**src/rtl/key_sched_pkg.sv**
```systemverilog
// rtl/key_sched_pkg.sv - shared types and timing constants for the key action scheduler
package key_sched_pkg;

  typedef enum logic [1:0] {
    ST_IDLE = 2'd0,
    ST_ON   = 2'd1,
    ST_GAP  = 2'd2
  } state_t;

  localparam int DEF_ON_CYC  = 30_000_000;
  localparam int DEF_GAP_CYC = 5_000_000;
  // 50 MHz system clock, also used by the per-key debounce blocks
  localparam int CYC_PER_MS  = 50_000;

endpackage

```
**src/rtl/rr_pick.sv**
```systemverilog
// rtl/rr_pick.sv - combinational round-robin picker: first set request at or after ptr
module rr_pick #(
  parameter int N_KEY = 4,
  parameter int ID_W  = 2
) (
  input  logic [N_KEY-1:0] req,
  input  logic [ID_W-1:0]  ptr,
  output logic             valid,
  output logic [ID_W-1:0]  idx
);

  logic [N_KEY-1:0] rot;
  int               pos;

  always_comb begin
    // rot[k] is the request of key (ptr + k) mod N_KEY
    rot   = N_KEY'({req, req} >> ptr);
    valid = |req;
    idx   = '0;
    pos   = 0;
    for (int k = N_KEY - 1; k >= 0; k--) begin
      if (rot[k]) begin
        pos = int'(ptr) + k;
        if (pos >= N_KEY) pos = pos - N_KEY;
        idx = ID_W'(pos);
      end
    end
  end

endmodule

```
**src/rtl/key_action_sched.sv**
```systemverilog
// rtl/key_action_sched.sv - round-robin sharing of one timed action output among N keys
module key_action_sched
  import key_sched_pkg::*;
#(
  parameter int N_KEY   = 4,
  parameter int ID_W    = 2,
  parameter int ON_CYC  = DEF_ON_CYC,
  parameter int GAP_CYC = DEF_GAP_CYC,
  parameter int CNT_W   = 26
) (
  input  logic             sys_clk,
  input  logic             sys_rst_n,
  input  logic [N_KEY-1:0] key_flag,
  input  logic             pend_clr,
  output logic             act_out,
  output logic [ID_W-1:0]  act_id,
  output logic             act_start,
  output logic             busy,
  output logic [N_KEY-1:0] pend,
  output logic             ovf
);

  state_t           state;
  state_t           state_next;
  logic [CNT_W-1:0] timer;
  logic [ID_W-1:0]  rr_ptr;
  logic             pick_valid;
  logic [ID_W-1:0]  pick_idx;
  logic             on_done;
  logic             gap_done;
  logic             grant;
  logic [N_KEY-1:0] grant_mask;

  rr_pick #(
    .N_KEY (N_KEY),
    .ID_W  (ID_W)
  ) u_rr_pick (
    .req   (pend),
    .ptr   (rr_ptr),
    .valid (pick_valid),
    .idx   (pick_idx)
  );

  assign on_done    = (state == ST_ON)  && (timer == CNT_W'(ON_CYC - 1));
  assign gap_done   = (state == ST_GAP) && (timer == CNT_W'(GAP_CYC - 1));
  assign grant      = pick_valid && ((state == ST_IDLE) || gap_done);
  assign grant_mask = grant ? (N_KEY'(1) << pick_idx) : '0;

  always_ff @(posedge sys_clk or negedge sys_rst_n) begin
    if (!sys_rst_n) state <= ST_IDLE;
    else            state <= state_next;
  end

  always_comb begin
    state_next = state;
    case (state)
      ST_IDLE: if (grant)    state_next = ST_ON;
      ST_ON:   if (on_done)  state_next = ST_GAP;
      ST_GAP:  if (gap_done) state_next = grant ? ST_ON : ST_IDLE;
      default:               state_next = ST_IDLE;
    endcase
  end

  always_comb begin
    act_out = (state == ST_ON);
    busy    = (state != ST_IDLE);
  end

  // A new flag always wins over a grant-clear or pend_clr in the same cycle
  always_ff @(posedge sys_clk or negedge sys_rst_n) begin
    if (!sys_rst_n) begin
      timer     <= '0;
      rr_ptr    <= '0;
      act_id    <= '0;
      act_start <= 1'b0;
      pend      <= '0;
      ovf       <= 1'b0;
    end else begin
      if (grant || on_done || gap_done) timer <= '0;
      else if (state != ST_IDLE)        timer <= timer + 1'b1;
      if (grant) begin
        act_id <= pick_idx;
        rr_ptr <= (pick_idx == ID_W'(N_KEY - 1)) ? '0 : pick_idx + 1'b1;
      end
      act_start <= grant;
      ovf       <= |(key_flag & pend & ~grant_mask);
      pend      <= (pend & ~grant_mask & ~{N_KEY{pend_clr}}) | key_flag;
    end
  end

endmodule

```
**config.mk**
```make
export PLATFORM = ihp-sg13g2
export DESIGN_NAME = key_action_sched
export DESIGN_NICKNAME = d
export VERILOG_FILES = /design/src/rtl/key_sched_pkg.sv /design/src/rtl/rr_pick.sv /design/src/rtl/key_action_sched.sv
export SDC_FILE = /design/constraint.sdc
export NUM_CORES = 1
export LEC_CHECK = 0
export ABC_AREA = 1
export BUFFER_PORTS_ARGS = -buffer_cell sg13g2_buf_2
export CAP_MARGIN = 10
export CELL_PAD_IN_SITES_DETAIL_PLACEMENT = 2
export CELL_PAD_IN_SITES_GLOBAL_PLACEMENT = 2
export CORE_MARGIN = 20
export CORE_UTILIZATION = 38
export DETAILED_ROUTE_END_ITERATION = 8
export MAX_ROUTING_LAYER = Metal4
export PLACE_DENSITY = 0.89
export SLEW_MARGIN = 5
export SYNTH_ARGS = -nofsm -noshare
export SYNTH_HDL_FRONTEND = slang
export SYNTH_SLANG_ARGS = --single-unit
```
**constraint.sdc**
```tcl
create_clock -name sys_clk -period 1.8 [get_ports sys_clk]
set_input_delay 0.09 -clock sys_clk [delete_from_list [all_inputs] [get_ports sys_clk]]
set_output_delay 0.09 -clock sys_clk [all_outputs]
set_load 0.005 [all_outputs]
```
==> impl_results.html, run 1 <==
<table>
<tr><th>Metric</th><th>Value</th></tr>
<tr><th colspan="2">Status</th></tr>
<tr><td>Outcome</td><td>complete, no violations</td></tr>
<tr><th colspan="2">Route</th></tr>
<tr><td>Initial detailed-routing violation count</td><td>73</td></tr>
<tr><td>Overall routed net length</td><td>8760 um</td></tr>
<tr><td>Detailed-routed wire length on Metal4</td><td>118 um</td></tr>
<tr><td>Number of detailed-routing iterations run before antenna repair</td><td>4</td></tr>
<tr><td>Max Used Layer</td><td>Metal4</td></tr>
<tr><td>Total number of vias</td><td>2005</td></tr>
<tr><td>Detailed-route vias per instance</td><td>6.27</td></tr>
<tr><td>Count of antenna-violating nets left after detailed routing</td><td>0</td></tr>
<tr><td>Routed wire per std cell</td><td>27.4 um</td></tr>
<tr><td>Metal3 Wirelength</td><td>roughly 3600 um</td></tr>
<tr><td>Metal2 Wirelength</td><td>5030 um</td></tr>
<tr><td>DRC violations left</td><td>0</td></tr>
<tr><th colspan="2">Critical path</th></tr>
<tr><td>Highest net fanout along the worst path</td><td>5</td></tr>
<tr><td>R2R Path End</td><td>timer[23]</td></tr>
<tr><td>WP data arrival</td><td>roughly 1.8 ns</td></tr>
<tr><td>Worst path slowest cell</td><td>nor3_1</td></tr>
<tr><td>Cell repeated most along the worst path</td><td>nand2_1</td></tr>
<tr><td>Sort of element at the start of the critical path</td><td>flop</td></tr>
<tr><td>Worst setup path category</td><td>flop to flop</td></tr>
<tr><td>Setup slack of the worst register-to-register path</td><td>0.14 ns</td></tr>
<tr><td>Required time of the worst setup path</td><td>1.91 ns</td></tr>
<tr><td>CP peak stage delay</td><td>around 0.24 ns</td></tr>
<tr><td>R2R cell count</td><td>11</td></tr>
<tr><td>Endpoint type of the worst setup path</td><td>flop</td></tr>
<tr><td>Reg-to-reg critical path startpoint</td><td>timer[0]</td></tr>
<tr><td>Cell chain of the critical path</td><td>nand2_1 &gt; nor2b_1 &gt; nand3_1 &gt; nor3_1 &gt; nand4_1 &gt; nor3_2 &gt; nand2b_1 &gt; nand2_1 &gt; nand2_1 &gt; nand2_1 &gt; o21ai_1</td></tr>
<tr><th colspan="2">STA</th></tr>
<tr><td>Clock skew</td><td>0.00630 ns</td></tr>
<tr><td>Worst slew pin tran</td><td>0.267 ns</td></tr>
<tr><td>Share of the clock period used by the worst path</td><td>92.3%</td></tr>
<tr><td>Setup TNS</td><td>0 ns</td></tr>
<tr><td>Min Clock Period, post-route</td><td>1.66 ns</td></tr>
<tr><td>F_max</td><td>about 600 MHz</td></tr>
<tr><td>Max-fanout violation count</td><td>0</td></tr>
<tr><td>Final setup violation count</td><td>0</td></tr>
<tr><td>Final Max Slew Viols</td><td>0</td></tr>
<tr><td>Normalized max-slew margin</td><td>89.3%</td></tr>
<tr><td>Count of endpoints failing hold in the final timing report</td><td>0</td></tr>
<tr><td>Setup repair after global routing missed its margin</td><td>false</td></tr>
<tr><th colspan="2">Clocking</th></tr>
<tr><td>Cell chosen for the clock root</td><td>buf_4</td></tr>
<tr><td>Deepest level of the CTS H-tree</td><td>3</td></tr>
<tr><td>Num CTS Buffers</td><td>9</td></tr>
<tr><td>Clock transition at the registers of the reported paths</td><td>0.04 ns</td></tr>
<tr><td>Maximum clock path buffer count</td><td>2</td></tr>
<tr><td>Sink Count</td><td>38</td></tr>
<tr><td>Hold-fix buffers, CTS</td><td>0</td></tr>
<tr><td>Clock insertion delay at the later pin of the skew report</td><td>0.23 ns</td></tr>
<tr><td>CTS tree</td><td>built</td></tr>
<tr><th colspan="2">Cells and area</th></tr>
<tr><td>Final net count</td><td>327</td></tr>
<tr><td>Final cell utilization of the core</td><td>44.8%</td></tr>
<tr><td>Filler instances</td><td>663</td></tr>
<tr><td>FF+latch area</td><td>~0.0019 sq mm</td></tr>
<tr><td>Summed area of non-filler cells in the final layout</td><td>around 0.0043 sq mm</td></tr>
<tr><td>Synth-to-layout area growth</td><td>10.1%</td></tr>
<tr><td>Share of cells above drive strength 1</td><td>approximately 11%</td></tr>
<tr><td>Area occupied by multi-input gates</td><td>0.00175 sq mm</td></tr>
<tr><td>Number of antenna cells inserted</td><td>0</td></tr>
<tr><th colspan="2">Global route</th></tr>
<tr><td>Global-route wire length before repair</td><td>14000 um</td></tr>
<tr><td>Total grt overflow</td><td>0</td></tr>
<tr><td>Largest net degree at the start of global routing</td><td>9</td></tr>
<tr><td>Total global routing track utilization</td><td>a little under 9%</td></tr>
<tr><td>Antenna violations before repair</td><td>0</td></tr>
<tr><td>Via count of the first global-routing pass</td><td>approximately 2200</td></tr>
<tr><th colspan="2">Die</th></tr>
<tr><td>Die X-Extent</td><td>between 100 and 150 um</td></tr>
<tr><td>Starting density of the core</td><td>40.7%</td></tr>
<tr><td>Number of ports placed on the die boundary</td><td>17</td></tr>
<tr><td>Placeable core region</td><td>0.00948 sq mm</td></tr>
<tr><td>Taps Inserted</td><td>0</td></tr>
<tr><td>FP Rows</td><td>25</td></tr>
<tr><td>Die area</td><td>roughly 0.02 sq mm</td></tr>
<tr><td>Floorplan die height</td><td>141 um</td></tr>
<tr><th colspan="2">Place</th></tr>
<tr><td>Final weighted congestion in routability-driven placement</td><td>0.609</td></tr>
<tr><td>Area of placed instances</td><td>about 0.004 sq mm</td></tr>
<tr><td>Final HPWL from detailed placement</td><td>6810 um</td></tr>
<tr><td>Count of input and output buffers</td><td>16</td></tr>
<tr><th colspan="2">Logic synthesis</th></tr>
<tr><td>Most instantiated library cell after synthesis</td><td>nand2_1</td></tr>
<tr><td>Ranking of synthesized cells by area</td><td>dfrbpq_1 (48%), nand2_1 (11%), inv_1 (5.8%)</td></tr>
<tr><td>Syn Inst Count</td><td>281</td></tr>
<tr><td>Fraction of the mapped netlist area in simple logic gates</td><td>33.5%</td></tr>
<tr><td>Largest family of logic cells by synthesized area</td><td>simple AND/OR/NAND/NOR gates</td></tr>
<tr><td>XOR/XNOR share of the synthesized area</td><td>1.50%</td></tr>
<tr><td>Cell area after synthesis</td><td>0.00386 sq mm</td></tr>
<tr><td>Number of warnings issued by yosys</td><td>1</td></tr>
<tr><td>Synthesized area divided by synthesized cell count</td><td>13.7 sq um</td></tr>
<tr><td>Post-Syn Nets</td><td>288</td></tr>
<tr><td>Share of the synthesized area in compound gates (AO/OA/AOI/OAI)</td><td>under 10%</td></tr>
<tr><td>Most frequent cells after synthesis</td><td>nand2_1 (60), inv_1 (41), dfrbpq_1 (38)</td></tr>
<tr><td>Distinct cells, synth</td><td>25</td></tr>
<tr><td>Sequential element share of the synthesized area</td><td>48.2%</td></tr>
<tr><td>Cell type with the largest total area after synthesis</td><td>dfrbpq_1</td></tr>
<tr><td>Top-area cell type share of the netlist area</td><td>48.2%</td></tr>
<tr><td>Ys flop type</td><td>dfrbpq_1</td></tr>
<tr><td>Share of synthesized area spent on multiplexers</td><td>0%</td></tr>
<tr><td>Flip-flop and latch count after synthesis</td><td>38</td></tr>
<tr><th colspan="2">Worst hold path</th></tr>
<tr><td>Worst hold path type</td><td>input port to flop</td></tr>
<tr><td>Instance count along the most critical hold path</td><td>2</td></tr>
<tr><td>Min-Delay Startpoint</td><td>pend_clr</td></tr>
<tr><td>Worst Hold Endpoint</td><td>pend[0]</td></tr>
<tr><th colspan="2">Power</th></tr>
<tr><td>Clk network pwr share</td><td>20.1%</td></tr>
<tr><td>Leak Pwr</td><td>roughly 330 nW</td></tr>
<tr><td>Power density normalized to cell area</td><td>455 mW/mm^2</td></tr>
<tr><td>Combinational share of power</td><td>11.9%</td></tr>
<tr><td>Reported net switching power</td><td>0.392 mW</td></tr>
<tr><td>Net Sw Frac</td><td>20.3%</td></tr>
<tr><td>Max VDD drop</td><td>about 0.0076 V</td></tr>
<tr><td>Proportion of power drawn by flip-flops and latches</td><td>68.0%</td></tr>
<tr><td>Internal power</td><td>1.54 mW</td></tr>
<tr><th colspan="2">Job</th></tr>
<tr><td>Number of maximum-capacitance violations</td><td>0</td></tr>
</table>
[power groups by stage]
stage / Clock [mW] / Combinational (mW) / Sequential (mW)
finish: 0.388 / 0.229 / 1.32
global placement: 0 / 0.216 / 1.33
CTS: 0.402 / 0.233 / 1.32
detailed placement: 0 / 0.229 / 1.33
global route: 0.433 / 0.260 / 1.32
floorplan: 0 / 0.159 / 1.31
[cell usage in the layout (no fill, tap or decap), types with 5 or more instances in the layout]
cell type  instances
a21oi_1           15
buf_2             17
nor2_1            25
nand2b_1           5
buf_1             15
nand3_1           18
buf_4              9
dfrbpq_1          38
nor2b_1            9
o21ai_1           21
nand4_1            7
inv_1             42
nor3_1            14
nand2_1           59
[cells by family (layout without fill, tap and decap cells)]
logic type	count (synthesis)	in the layout
AOI/OAI and AO/OA	40	40
xor gates and xnor gates	4	4
buffers and inverters	46	85
DFF	38	38
and+or+nand+nor	153	153
[layout make-up]
class,count,area share (%)
flip-flops and latches,38,43.8
multi-input cells,197,41.1
repair buffers,32,6.19
inverters,42,5.55
clock buffers,9,3.07
clock inverters,2,0.256
[metrics by stage]
step | hold WS, ns | cells | total power [mW] | setup slack [ns]
floorplan | 0.171 | 281 | 1.47 | 0.479
global placement | 0.262 | 308 | 1.54 | 0.149
detailed placement | 0.268 | 308 | 1.56 | 0.0808
CTS | 0.0228 | 319 | 1.95 | 0.0583
global route | 0.0145 | 320 | 2.02 | 0.00675
finish | 0.0322 | 320 | 1.93 | 0.139
[per-layer routing]
layer / global-route usage, % / up-vias
Metal4: 0 / 0
Metal3: 9.69 / 28
Metal5: - / -
Metal2: 16.5 / 952
Metal1: - / 1025
[how the worst max path moves through the flow]
stage	start	endpoint
finish	timer[0]	timer[23]
global route	rr_ptr[0]	ovf
detailed placement	timer[14]	timer[18]
CTS	timer[0]	timer[18]
global placement	timer[11]	timer[10]
floorplan	timer[2]	timer[25]
[state kept, by name, indices dropped and copies added (netlist names)]
signal,flops
state,2
ovf,1
act_start,1
pend,4
rr_ptr,2
act_id,2
timer,26
[critical path: cells and delay by family, from the launching register on]
family	cells	cell delay, ns
simple gates	10	1.26
flops	1	0.21
compound gates	1	0.06
[what timing repair did]
action	4_1_cts	5_1_grt
setup endpoints to repair	0	12
setup buffers	0	1
gates resized for setup	0	5
Power figures use the tool's default switching activity.
==> run 2: changes to the inputs <==
Settings changed: HOLD_SLACK_MARGIN set to 0.06, SLEW_MARGIN 5 to 40.
==> impl_results.html, run 2 (synthesis gave the netlist of run 1 again) <==
<table>
<tr><th>Metric</th><th>Value</th></tr>
<tr><th colspan="2">Power</th></tr>
<tr><td>Net Sw Frac</td><td>20.3% (about the same)</td></tr>
<tr><td>Leak Pwr</td><td>330 nW (-0.59%)</td></tr>
<tr><td>Total power after layout</td><td>1.94 mW (+0.35%)</td></tr>
<tr><td>Combinational share of power</td><td>12.2% (+0.3 points)</td></tr>
<tr><td>Clk network pwr share</td><td>20.0% (about the same)</td></tr>
<tr><td>Internal power</td><td>1.55 mW (+0.38%)</td></tr>
<tr><td>Proportion of power drawn by flip-flops and latches</td><td>67.8% (-0.2 points)</td></tr>
<tr><td>Max VDD drop</td><td>0.00811 V (+7.1%)</td></tr>
<tr><td>Power density normalized to cell area</td><td>448 mW/mm^2 (-1.5%)</td></tr>
<tr><td>Reported net switching power</td><td>0.393 mW (+0.26%)</td></tr>
<tr><th colspan="2">Route</th></tr>
<tr><td>Total number of vias</td><td>2027 (+1.1%)</td></tr>
<tr><td>Routed wire per std cell</td><td>27.3 um (-0.14%)</td></tr>
<tr><td>Detailed-route vias per instance</td><td>6.24 (-0.46%)</td></tr>
<tr><td>Detailed-routed wire length on Metal4</td><td>126 um (+6.8%)</td></tr>
<tr><td>Initial detailed-routing violation count</td><td>77 (+5.5%)</td></tr>
<tr><td>Metal3 Wirelength</td><td>3610 um (+0.17%)</td></tr>
<tr><td>DRC violations left</td><td>0 (unchanged)</td></tr>
<tr><td>Overall routed net length</td><td>8890 um (+1.4%)</td></tr>
<tr><td>Count of antenna-violating nets left after detailed routing</td><td>0 (unchanged)</td></tr>
<tr><td>Metal2 Wirelength</td><td>5150 um (+2.2%)</td></tr>
<tr><td>Number of detailed-routing iterations run before antenna repair</td><td>4 (unchanged)</td></tr>
<tr><th colspan="2">STA</th></tr>
<tr><td>Final Max Slew Viols</td><td>0 (unchanged)</td></tr>
<tr><td>Normalized max-slew margin</td><td>89.3% (unchanged)</td></tr>
<tr><td>Post-route worst setup slack</td><td>0.141 ns (+0.00206 ns)</td></tr>
<tr><td>Setup repair after global routing missed its margin</td><td>false</td></tr>
<tr><td>Max-fanout violation count</td><td>0 (unchanged)</td></tr>
<tr><td>Setup TNS</td><td>0 ns (unchanged)</td></tr>
<tr><td>Min Clock Period, post-route</td><td>1.66 ns (-0.00205 ns)</td></tr>
<tr><td>Clock skew</td><td>0.00630 ns (+0.000000990 ns)</td></tr>
<tr><td>Count of endpoints failing hold in the final timing report</td><td>0 (unchanged)</td></tr>
<tr><td>Worst slew pin tran</td><td>0.267 ns (-0.000000715 ns)</td></tr>
<tr><td>Share of the clock period used by the worst path</td><td>92.2% (-0.11 points)</td></tr>
<tr><td>Final setup violation count</td><td>0 (unchanged)</td></tr>
<tr><td>F_max</td><td>603 MHz (+0.12%)</td></tr>
<tr><th colspan="2">Critical path</th></tr>
<tr><td>Setup slack of the worst register-to-register path</td><td>0.14 ns (about the same)</td></tr>
<tr><td>Endpoint type of the worst setup path</td><td>flop</td></tr>
<tr><td>WP data arrival</td><td>1.77 ns (about the same)</td></tr>
<tr><td>Sort of element at the start of the critical path</td><td>flop</td></tr>
<tr><td>Highest net fanout along the worst path</td><td>5 (unchanged)</td></tr>
<tr><td>Setup crit start</td><td>timer[0]</td></tr>
<tr><td>R2R cell count</td><td>11 (unchanged)</td></tr>
<tr><td>Required time of the worst setup path</td><td>1.91 ns (about the same)</td></tr>
<tr><td>Worst setup path category</td><td>flop to flop</td></tr>
<tr><td>R2R Path End</td><td>timer[23]</td></tr>
<tr><td>Reg-to-reg critical path startpoint</td><td>timer[0]</td></tr>
<tr><th colspan="2">Die</th></tr>
<tr><td>Die area</td><td>0.0198 sq mm (unchanged)</td></tr>
<tr><td>Starting density of the core</td><td>40.7% (unchanged)</td></tr>
<tr><td>FP Rows</td><td>25 (unchanged)</td></tr>
<tr><td>Floorplan die height</td><td>141 um (unchanged)</td></tr>
<tr><td>Taps Inserted</td><td>0 (unchanged)</td></tr>
<tr><td>Number of ports placed on the die boundary</td><td>17 (unchanged)</td></tr>
<tr><td>Die X-Extent</td><td>141 um (unchanged)</td></tr>
<tr><td>Placeable core region</td><td>0.00948 sq mm (unchanged)</td></tr>
<tr><th colspan="2">Job</th></tr>
<tr><td>Number of maximum-capacitance violations</td><td>0 (unchanged)</td></tr>
<tr><th colspan="2">Global route</th></tr>
<tr><td>Antenna violations before repair</td><td>0 (unchanged)</td></tr>
<tr><td>Largest net degree at the start of global routing</td><td>9 (unchanged)</td></tr>
<tr><td>Total grt overflow</td><td>0 (unchanged)</td></tr>
<tr><td>Global-route wire length before repair</td><td>14200 um (+0.98%)</td></tr>
<tr><td>Total global routing track utilization</td><td>8.90% (+0.071 points)</td></tr>
<tr><td>Via count of the first global-routing pass</td><td>2174 (+0.88%)</td></tr>
<tr><th colspan="2">Clocking</th></tr>
<tr><td>Clock insertion delay at the later pin of the skew report</td><td>0.23 ns (about the same)</td></tr>
<tr><td>Sink Count</td><td>38 (unchanged)</td></tr>
<tr><td>CTS tree</td><td>built</td></tr>
<tr><td>Deepest level of the CTS H-tree</td><td>3 (unchanged)</td></tr>
<tr><td>Clock transition at the registers of the reported paths</td><td>0.04 ns (about the same)</td></tr>
<tr><td>Maximum clock path buffer count</td><td>2 (unchanged)</td></tr>
<tr><td>Num CTS Buffers</td><td>9 (unchanged)</td></tr>
<tr><td>Cell chosen for the clock root</td><td>buf_4</td></tr>
<tr><th colspan="2">Cells and area</th></tr>
<tr><td>Non-filler instance count after layout</td><td>325 (+1.6%)</td></tr>
<tr><td>Summed area of non-filler cells in the final layout</td><td>0.00433 sq mm (+1.9%)</td></tr>
<tr><td>Number of antenna cells inserted</td><td>0 (unchanged)</td></tr>
<tr><td>Max reg flops</td><td>26 (unchanged)</td></tr>
<tr><td>Share of cells above drive strength 1</td><td>11.1% (-0.17 points)</td></tr>
<tr><td>Synth-to-layout area growth</td><td>12.2%</td></tr>
<tr><td>Largest registers</td><td>timer x26, pend x4</td></tr>
<tr><td>Final net count</td><td>332 (+1.5%)</td></tr>
<tr><td>Commonest cells after routing, fill and taps aside</td><td>nand2_1 (59), inv_1 (42), dfrbpq_1 (38)</td></tr>
<tr><td>Most common cell after layout, fill and taps aside</td><td>nand2_1</td></tr>
<tr><td>Register with the most flip-flops</td><td>timer</td></tr>
<tr><th colspan="2">Place</th></tr>
<tr><td>Final HPWL from detailed placement</td><td>6810 um (unchanged)</td></tr>
<tr><td>Area of placed instances</td><td>0.00408 sq mm (unchanged)</td></tr>
<tr><td>Final weighted congestion in routability-driven placement</td><td>0.609 (unchanged)</td></tr>
<tr><td>Count of input and output buffers</td><td>16 (unchanged)</td></tr>
<tr><td>Worst Setup Slack post-DPL</td><td>0.0808 ns (unchanged)</td></tr>
<tr><td>Placed cell count</td><td>308 (unchanged)</td></tr>
<tr><th colspan="2">Status</th></tr>
<tr><td>Outcome</td><td>complete, no violations</td></tr>
<tr><th colspan="2">Worst hold path</th></tr>
<tr><td>Worst hold path type</td><td>input port to asynchronous set/reset pin</td></tr>
</table>
-- run 2: changes by cell type in the layout (fill, tap and decap cells not counted) --
| cell | before | now |
|---|---|---|
| dlygate4sd3_1 | 0 | 5 |
-- run 2: worst max-delay path by stage --
stage / to / slack (ns)
4_1_cts: timer[18] / 0.06
5_1_grt: ovf / 0.001
2_1_floorplan: timer[25] / 0.48
3_3_place_gp: timer[10] / 0.15
3_5_place_dp: timer[18] / 0.08
6_report: timer[23] / 0.14
-- run 2: power by group through the flow --
stage | combinational, mW | clock [mW] | sequential (mW)
finish | 0.236 | 0.389 | 1.31
global route | 0.267 | 0.433 | 1.32
CTS | 0.239 | 0.402 | 1.32
detailed placement | 0.229 | 0 | 1.33
global placement | 0.216 | 0 | 1.33
floorplan | 0.159 | 0 | 1.31
-- run 2: layout make-up --
type | count | area [sq um]
clock buffer | 9 | 131
clock inverter | 2 | 10.9
fill | 651 | 5150
inverter | 42 | 236
multi-input combinational | 197 | 1750
sequential | 38 | 1860
timing repair buffer | 37 | 345
-- run 2: stage by stage --
stage | utilization, % | hold slack (ns)
finish | 45.7 | 0.0812
CTS | 45.4 | 0.0786
global placement | 43.0 | 0.262
floorplan | - | 0.171
global route | 45.7 | 0.0639
detailed placement | 43.0 | 0.268
-- run 2: worst max-delay path, cell delays in order, from the launching register on --
cell	delay, ns
dfrbpq_1	0.21
nand2_1	0.09
nor2b_1	0.08
nand3_1	0.13
nor3_1	0.24
nand4_1	0.20
nor3_2	0.20
nand2b_1	0.13
nand2_1	0.08
nand2_1	0.06
nand2_1	0.05
o21ai_1	0.06
-- run 2: repair_timing --
item                                   4_1_cts  5_1_grt
setup buffers                                0        1
hold buffers                                 5        0
resized for setup                            0        5
endpoints found under the hold margin        4        0
setup endpoints to repair                    0       12
-- run 2: routing by layer --
| layer | vias up | global-route usage [%] | part of all wire [%] |
|---|---|---|---|
| Metal5 | - | - | 0 |
| Metal3 | 30 | 9.60 | 41 |
| Metal2 | 960 | 16.9 | 58 |
| Metal1 | 1037 | - | - |
| Metal4 | 0 | 0 | 1.4 |
==> run 3: changes to the inputs <==
Settings changed: ABC_AREA 1 to not set, CORE_UTILIZATION 38 to 41, CTS_BUF_LIST set to sg13g2_buf_16, PLACE_DENSITY 0.89 to 0.9.
==> impl_results.html, run 3 <==
<table>
<tr><th>Metric</th><th>Value</th></tr>
<tr><th colspan="2">Critical path</th></tr>
<tr><td>CP Buf/Inv Count</td><td>1 (+1)</td></tr>
<tr><td>Worst setup path category</td><td>flop to flop</td></tr>
<tr><td>Worst path slowest cell</td><td>nand4_1</td></tr>
<tr><td>Endpoint type of the worst setup path</td><td>flop</td></tr>
<tr><td>CP peak stage delay</td><td>0.31 ns (+0.07 ns)</td></tr>
<tr><td>Required time of the worst setup path</td><td>1.82 ns (-0.09 ns)</td></tr>
<tr><td>Highest net fanout along the worst path</td><td>7 (+2)</td></tr>
<tr><td>Setup crit start</td><td>timer[10]</td></tr>
<tr><td>Reg-to-reg critical path startpoint</td><td>timer[10]</td></tr>
<tr><td>Cell repeated most along the worst path</td><td>nor3_1</td></tr>
<tr><td>Top delay family on crit path</td><td>simple AND/OR/NAND/NOR gates</td></tr>
<tr><td>Sort of element at the start of the critical path</td><td>flop</td></tr>
<tr><td>WP data arrival</td><td>1.50 ns (-0.27 ns)</td></tr>
<tr><td>Cell chain of the critical path</td><td>and4_1 &gt; nand4_1 &gt; buf_2 &gt; nor3_1 &gt; xnor2_1 &gt; nor3_1</td></tr>
<tr><th colspan="2">Die</th></tr>
<tr><td>Floorplan die height</td><td>140 um (-0.72%)</td></tr>
<tr><td>Starting density of the core</td><td>43.5% (+2.8 points)</td></tr>
<tr><td>Placeable core region</td><td>0.00939 sq mm (-0.96%)</td></tr>
<tr><td>Die area</td><td>0.0195 sq mm (-1.4%)</td></tr>
<tr><td>Die X-Extent</td><td>140 um (-0.72%)</td></tr>
<tr><td>FP Rows</td><td>25 (unchanged)</td></tr>
<tr><td>Number of ports placed on the die boundary</td><td>17 (unchanged)</td></tr>
<tr><td>Taps Inserted</td><td>0 (unchanged)</td></tr>
<tr><th colspan="2">Global route</th></tr>
<tr><td>Total grt overflow</td><td>0 (unchanged)</td></tr>
<tr><td>Total global routing track utilization</td><td>8.69% (-0.21 points)</td></tr>
<tr><td>Antenna violations before repair</td><td>0 (unchanged)</td></tr>
<tr><td>Largest net degree at the start of global routing</td><td>9 (unchanged)</td></tr>
<tr><td>Via count of the first global-routing pass</td><td>2089 (-3.9%)</td></tr>
<tr><td>Global-route wire length before repair</td><td>13800 um (-2.9%)</td></tr>
<tr><th colspan="2">Cells and area</th></tr>
<tr><td>Most common cell after layout, fill and taps aside</td><td>dfrbpq_1</td></tr>
<tr><td>Share of cells above drive strength 1</td><td>14.1% (+3.0 points)</td></tr>
<tr><td>Largest registers</td><td>timer x26, pend x4</td></tr>
<tr><td>Max reg flops</td><td>26 (unchanged)</td></tr>
<tr><td>Final net count</td><td>291 (-12%)</td></tr>
<tr><td>Register with the most flip-flops</td><td>timer</td></tr>
<tr><td>Final cell utilization of the core</td><td>49.5% (+3.8 points)</td></tr>
<tr><td>Synth-to-layout area growth</td><td>13.9%</td></tr>
<tr><td>Commonest cells after routing, fill and taps aside</td><td>dfrbpq_1 (38), nor3_1 (30), buf_2 (19)</td></tr>
<tr><td>Summed area of non-filler cells in the final layout</td><td>0.00465 sq mm (+7.3%)</td></tr>
<tr><td>Number of antenna cells inserted</td><td>0 (unchanged)</td></tr>
<tr><th colspan="2">Power</th></tr>
<tr><td>Power density normalized to cell area</td><td>572 mW/mm^2 (+28%)</td></tr>
<tr><td>Combinational share of power</td><td>11.2% (-1.0 points)</td></tr>
<tr><td>Internal power</td><td>2.15 mW (+39%)</td></tr>
<tr><td>Reported net switching power</td><td>0.511 mW (+30%)</td></tr>
<tr><td>Net Sw Frac</td><td>19.2% (-1.0 points)</td></tr>
<tr><td>Max VDD drop</td><td>0.00260 V (-68%)</td></tr>
<tr><td>Total power after layout</td><td>2.66 mW (+37%)</td></tr>
<tr><td>Clk network pwr share</td><td>37.7% (+18 points)</td></tr>
<tr><td>Proportion of power drawn by flip-flops and latches</td><td>51.0% (-17 points)</td></tr>
<tr><td>Leak Pwr</td><td>315 nW (-4.6%)</td></tr>
<tr><th colspan="2">Route</th></tr>
<tr><td>Detailed-route vias per instance</td><td>6.81 (+9.2%)</td></tr>
<tr><td>Count of antenna-violating nets left after detailed routing</td><td>0 (unchanged)</td></tr>
<tr><td>Initial detailed-routing violation count</td><td>98 (+27%)</td></tr>
<tr><td>Metal2 Wirelength</td><td>4940 um (-4.0%)</td></tr>
<tr><td>Routed wire per std cell</td><td>30.0 um (+9.6%)</td></tr>
<tr><td>Overall routed net length</td><td>8510 um (-4.2%)</td></tr>
<tr><td>Total number of vias</td><td>1934 (-4.6%)</td></tr>
<tr><td>Metal3 Wirelength</td><td>3490 um (-3.3%)</td></tr>
<tr><td>Detailed-routed wire length on Metal4</td><td>78 um (-38%)</td></tr>
<tr><td>Number of detailed-routing iterations run before antenna repair</td><td>4 (unchanged)</td></tr>
<tr><td>DRC violations left</td><td>0 (unchanged)</td></tr>
<tr><th colspan="2">Logic synthesis</th></tr>
<tr><td>Cell type with the largest total area after synthesis</td><td>dfrbpq_1</td></tr>
<tr><td>Distinct cells, synth</td><td>35 (+40%)</td></tr>
<tr><td>Flip-flop and latch count after synthesis</td><td>38 (unchanged)</td></tr>
<tr><td>Cell area after synthesis</td><td>0.00408 sq mm (+5.7%)</td></tr>
<tr><td>Most instantiated library cell after synthesis</td><td>dfrbpq_1</td></tr>
<tr><td>Ys flop type</td><td>dfrbpq_1</td></tr>
<tr><td>Most frequent cells after synthesis</td><td>dfrbpq_1 (38), nor3_1 (30), a21oi_1 (16)</td></tr>
<tr><td>Number of warnings issued by yosys</td><td>1 (unchanged)</td></tr>
<tr><td>Synthesized area divided by synthesized cell count</td><td>16.3 sq um (+19%)</td></tr>
<tr><td>Syn Inst Count</td><td>250 (-11%)</td></tr>
<tr><td>Top-area cell type share of the netlist area</td><td>45.6% (-2.6 points)</td></tr>
<tr><td>Post-Syn Nets</td><td>257 (-11%)</td></tr>
<tr><td>Sequential element share of the synthesized area</td><td>45.6% (-2.6 points)</td></tr>
<tr><td>Ranking of synthesized cells by area</td><td>dfrbpq_1 (46%), nor3_1 (6.7%), xnor2_1 (5.3%)</td></tr>
<tr><th colspan="2">STA</th></tr>
<tr><td>Setup TNS</td><td>0 ns (unchanged)</td></tr>
<tr><td>Share of the clock period used by the worst path</td><td>82.2% (-9.9 points)</td></tr>
<tr><td>Max-fanout violation count</td><td>0 (unchanged)</td></tr>
<tr><td>Clock skew</td><td>0.000995 ns (-0.00530 ns)</td></tr>
<tr><td>Count of endpoints failing hold in the final timing report</td><td>0 (unchanged)</td></tr>
<tr><td>F_max</td><td>676 MHz (+12%)</td></tr>
<tr><td>Min Clock Period, post-route</td><td>1.48 ns (-0.179 ns)</td></tr>
<tr><td>Final hold slack</td><td>0.115 ns (+0.0335 ns)</td></tr>
<tr><td>Final Max Slew Viols</td><td>0 (unchanged)</td></tr>
<tr><td>Normalized max-slew margin</td><td>85.0% (-4.4 points)</td></tr>
<tr><td>Worst slew pin tran</td><td>0.377 ns (+0.109 ns)</td></tr>
<tr><td>Setup repair after global routing missed its margin</td><td>false</td></tr>
<tr><td>Final setup violation count</td><td>0 (unchanged)</td></tr>
<tr><th colspan="2">Worst hold path</th></tr>
<tr><td>Min-Delay Startpoint</td><td>key_flag[2]</td></tr>
<tr><td>Worst hold path type</td><td>input port to flop</td></tr>
<tr><th colspan="2">Clocking</th></tr>
<tr><td>Num CTS Buffers</td><td>9 (unchanged)</td></tr>
<tr><td>Hold-fix buffers, CTS</td><td>0 (-5)</td></tr>
<tr><td>Sink Count</td><td>38 (unchanged)</td></tr>
<tr><td>Cell chosen for the clock root</td><td>buf_16</td></tr>
<tr><td>Maximum clock path buffer count</td><td>2 (unchanged)</td></tr>
<tr><td>Cells resized by post-CTS repair</td><td>0 (unchanged)</td></tr>
<tr><td>CTS tree</td><td>built</td></tr>
<tr><td>Clock transition at the registers of the reported paths</td><td>0.02 ns (-0.02 ns)</td></tr>
<tr><td>Clock insertion delay at the later pin of the skew report</td><td>0.16 ns (-0.07 ns)</td></tr>
<tr><td>Post-CTS Setup Bufs</td><td>0 (unchanged)</td></tr>
<tr><td>Deepest level of the CTS H-tree</td><td>3 (unchanged)</td></tr>
<tr><th colspan="2">Place</th></tr>
<tr><td>Area of placed instances</td><td>0.00423 sq mm (+3.7%)</td></tr>
<tr><td>Final weighted congestion in routability-driven placement</td><td>0.604 (-0.80%)</td></tr>
<tr><td>Final HPWL from detailed placement</td><td>6690 um (-1.7%)</td></tr>
<tr><td>Count of input and output buffers</td><td>16 (unchanged)</td></tr>
<tr><th colspan="2">Job</th></tr>
<tr><td>Number of maximum-capacitance violations</td><td>0 (unchanged)</td></tr>
<tr><th colspan="2">Status</th></tr>
<tr><td>Outcome</td><td>complete, no violations</td></tr>
</table>
==> run 3: cell count changes after synthesis, sizes merged, moves of 6 or more <==
cell	before	now
buf	4	10
inv	42	14
nand2	60	13
nand3	18	12
nor2	26	15
nor3	17	32
nor4	5	16
o21ai	21	6
xnor2	3	15
==> run 3: metal layers <==
layer / up-vias / track usage [%] / part of all wire, %
Metal1: 1002 / - / -
Metal2: 921 / 17.0 / 58
Metal3: 11 / 8.97 / 41
Metal4: 0 / 0.0239 / 0.92
Metal5: - / - / 0
==> run 3: cells by family after synthesis <==
| group | count (synthesis) | synth area share [%] |
|---|---|---|
| multiplexers | 2 | 0.889 |
| buffers and inverters | 24 | 5.42 |
| XOR/XNOR | 21 | 7.46 |
| AND/OR/NAND/NOR | 132 | 32.4 |
| AO/OA/AOI/OAI | 33 | 8.26 |
| flip-flops | 38 | 45.6 |
==> run 3: worst register-to-register path, stage by stage (launching register included) <==
cell and delay (ns):
dfrbpq_1 0.23, and4_1 0.23, nand4_1 0.31, buf_2 0.21, nor3_1 0.17, xnor2_1 0.13, nor3_1 0.05
==> run 3: through the flow <==
stage	worst slack, ns	instances
4_1_cts	0.309	284
2_1_floorplan	0.648	250
6_report	0.320	284
3_3_place_gp	0.352	273
5_1_grt	0.167	284
3_5_place_dp	0.350	273
==> run 3: cell type report <==
cell class | instances | area (sq um)
fill | 597 | 4740
multi-input combinational | 188 | 2000
clock inverter | 2 | 10.9
timing repair buffer | 33 | 274
inverter | 14 | 94.3
clock buffer | 9 | 408
sequential | 38 | 1860
==> run 3: power groups by stage <==
stage	sequential, mW	clock (mW)	combinational, mW
2_1_floorplan	1.34	0	0.202
3_3_place_gp	1.36	0	0.291
3_5_place_dp	1.37	0	0.303
4_1_cts	1.36	1.02	0.306
5_1_grt	1.37	1.05	0.337
6_report	1.36	1.00	0.299
==> run 3: path summary, 6_finish.rpt <==
check,endpoint,slack (ns),cells past startpoint
hold / removal,pend[2],0.11,2
max in group asynchronous,act_id[1],1.18,3
min in group asynchronous,timer[10],0.18,1
setup reg to reg,timer[15],0.32,6
hold reg to reg,act_id[0],0.31,1
setup / recovery,timer[15],0.32,6
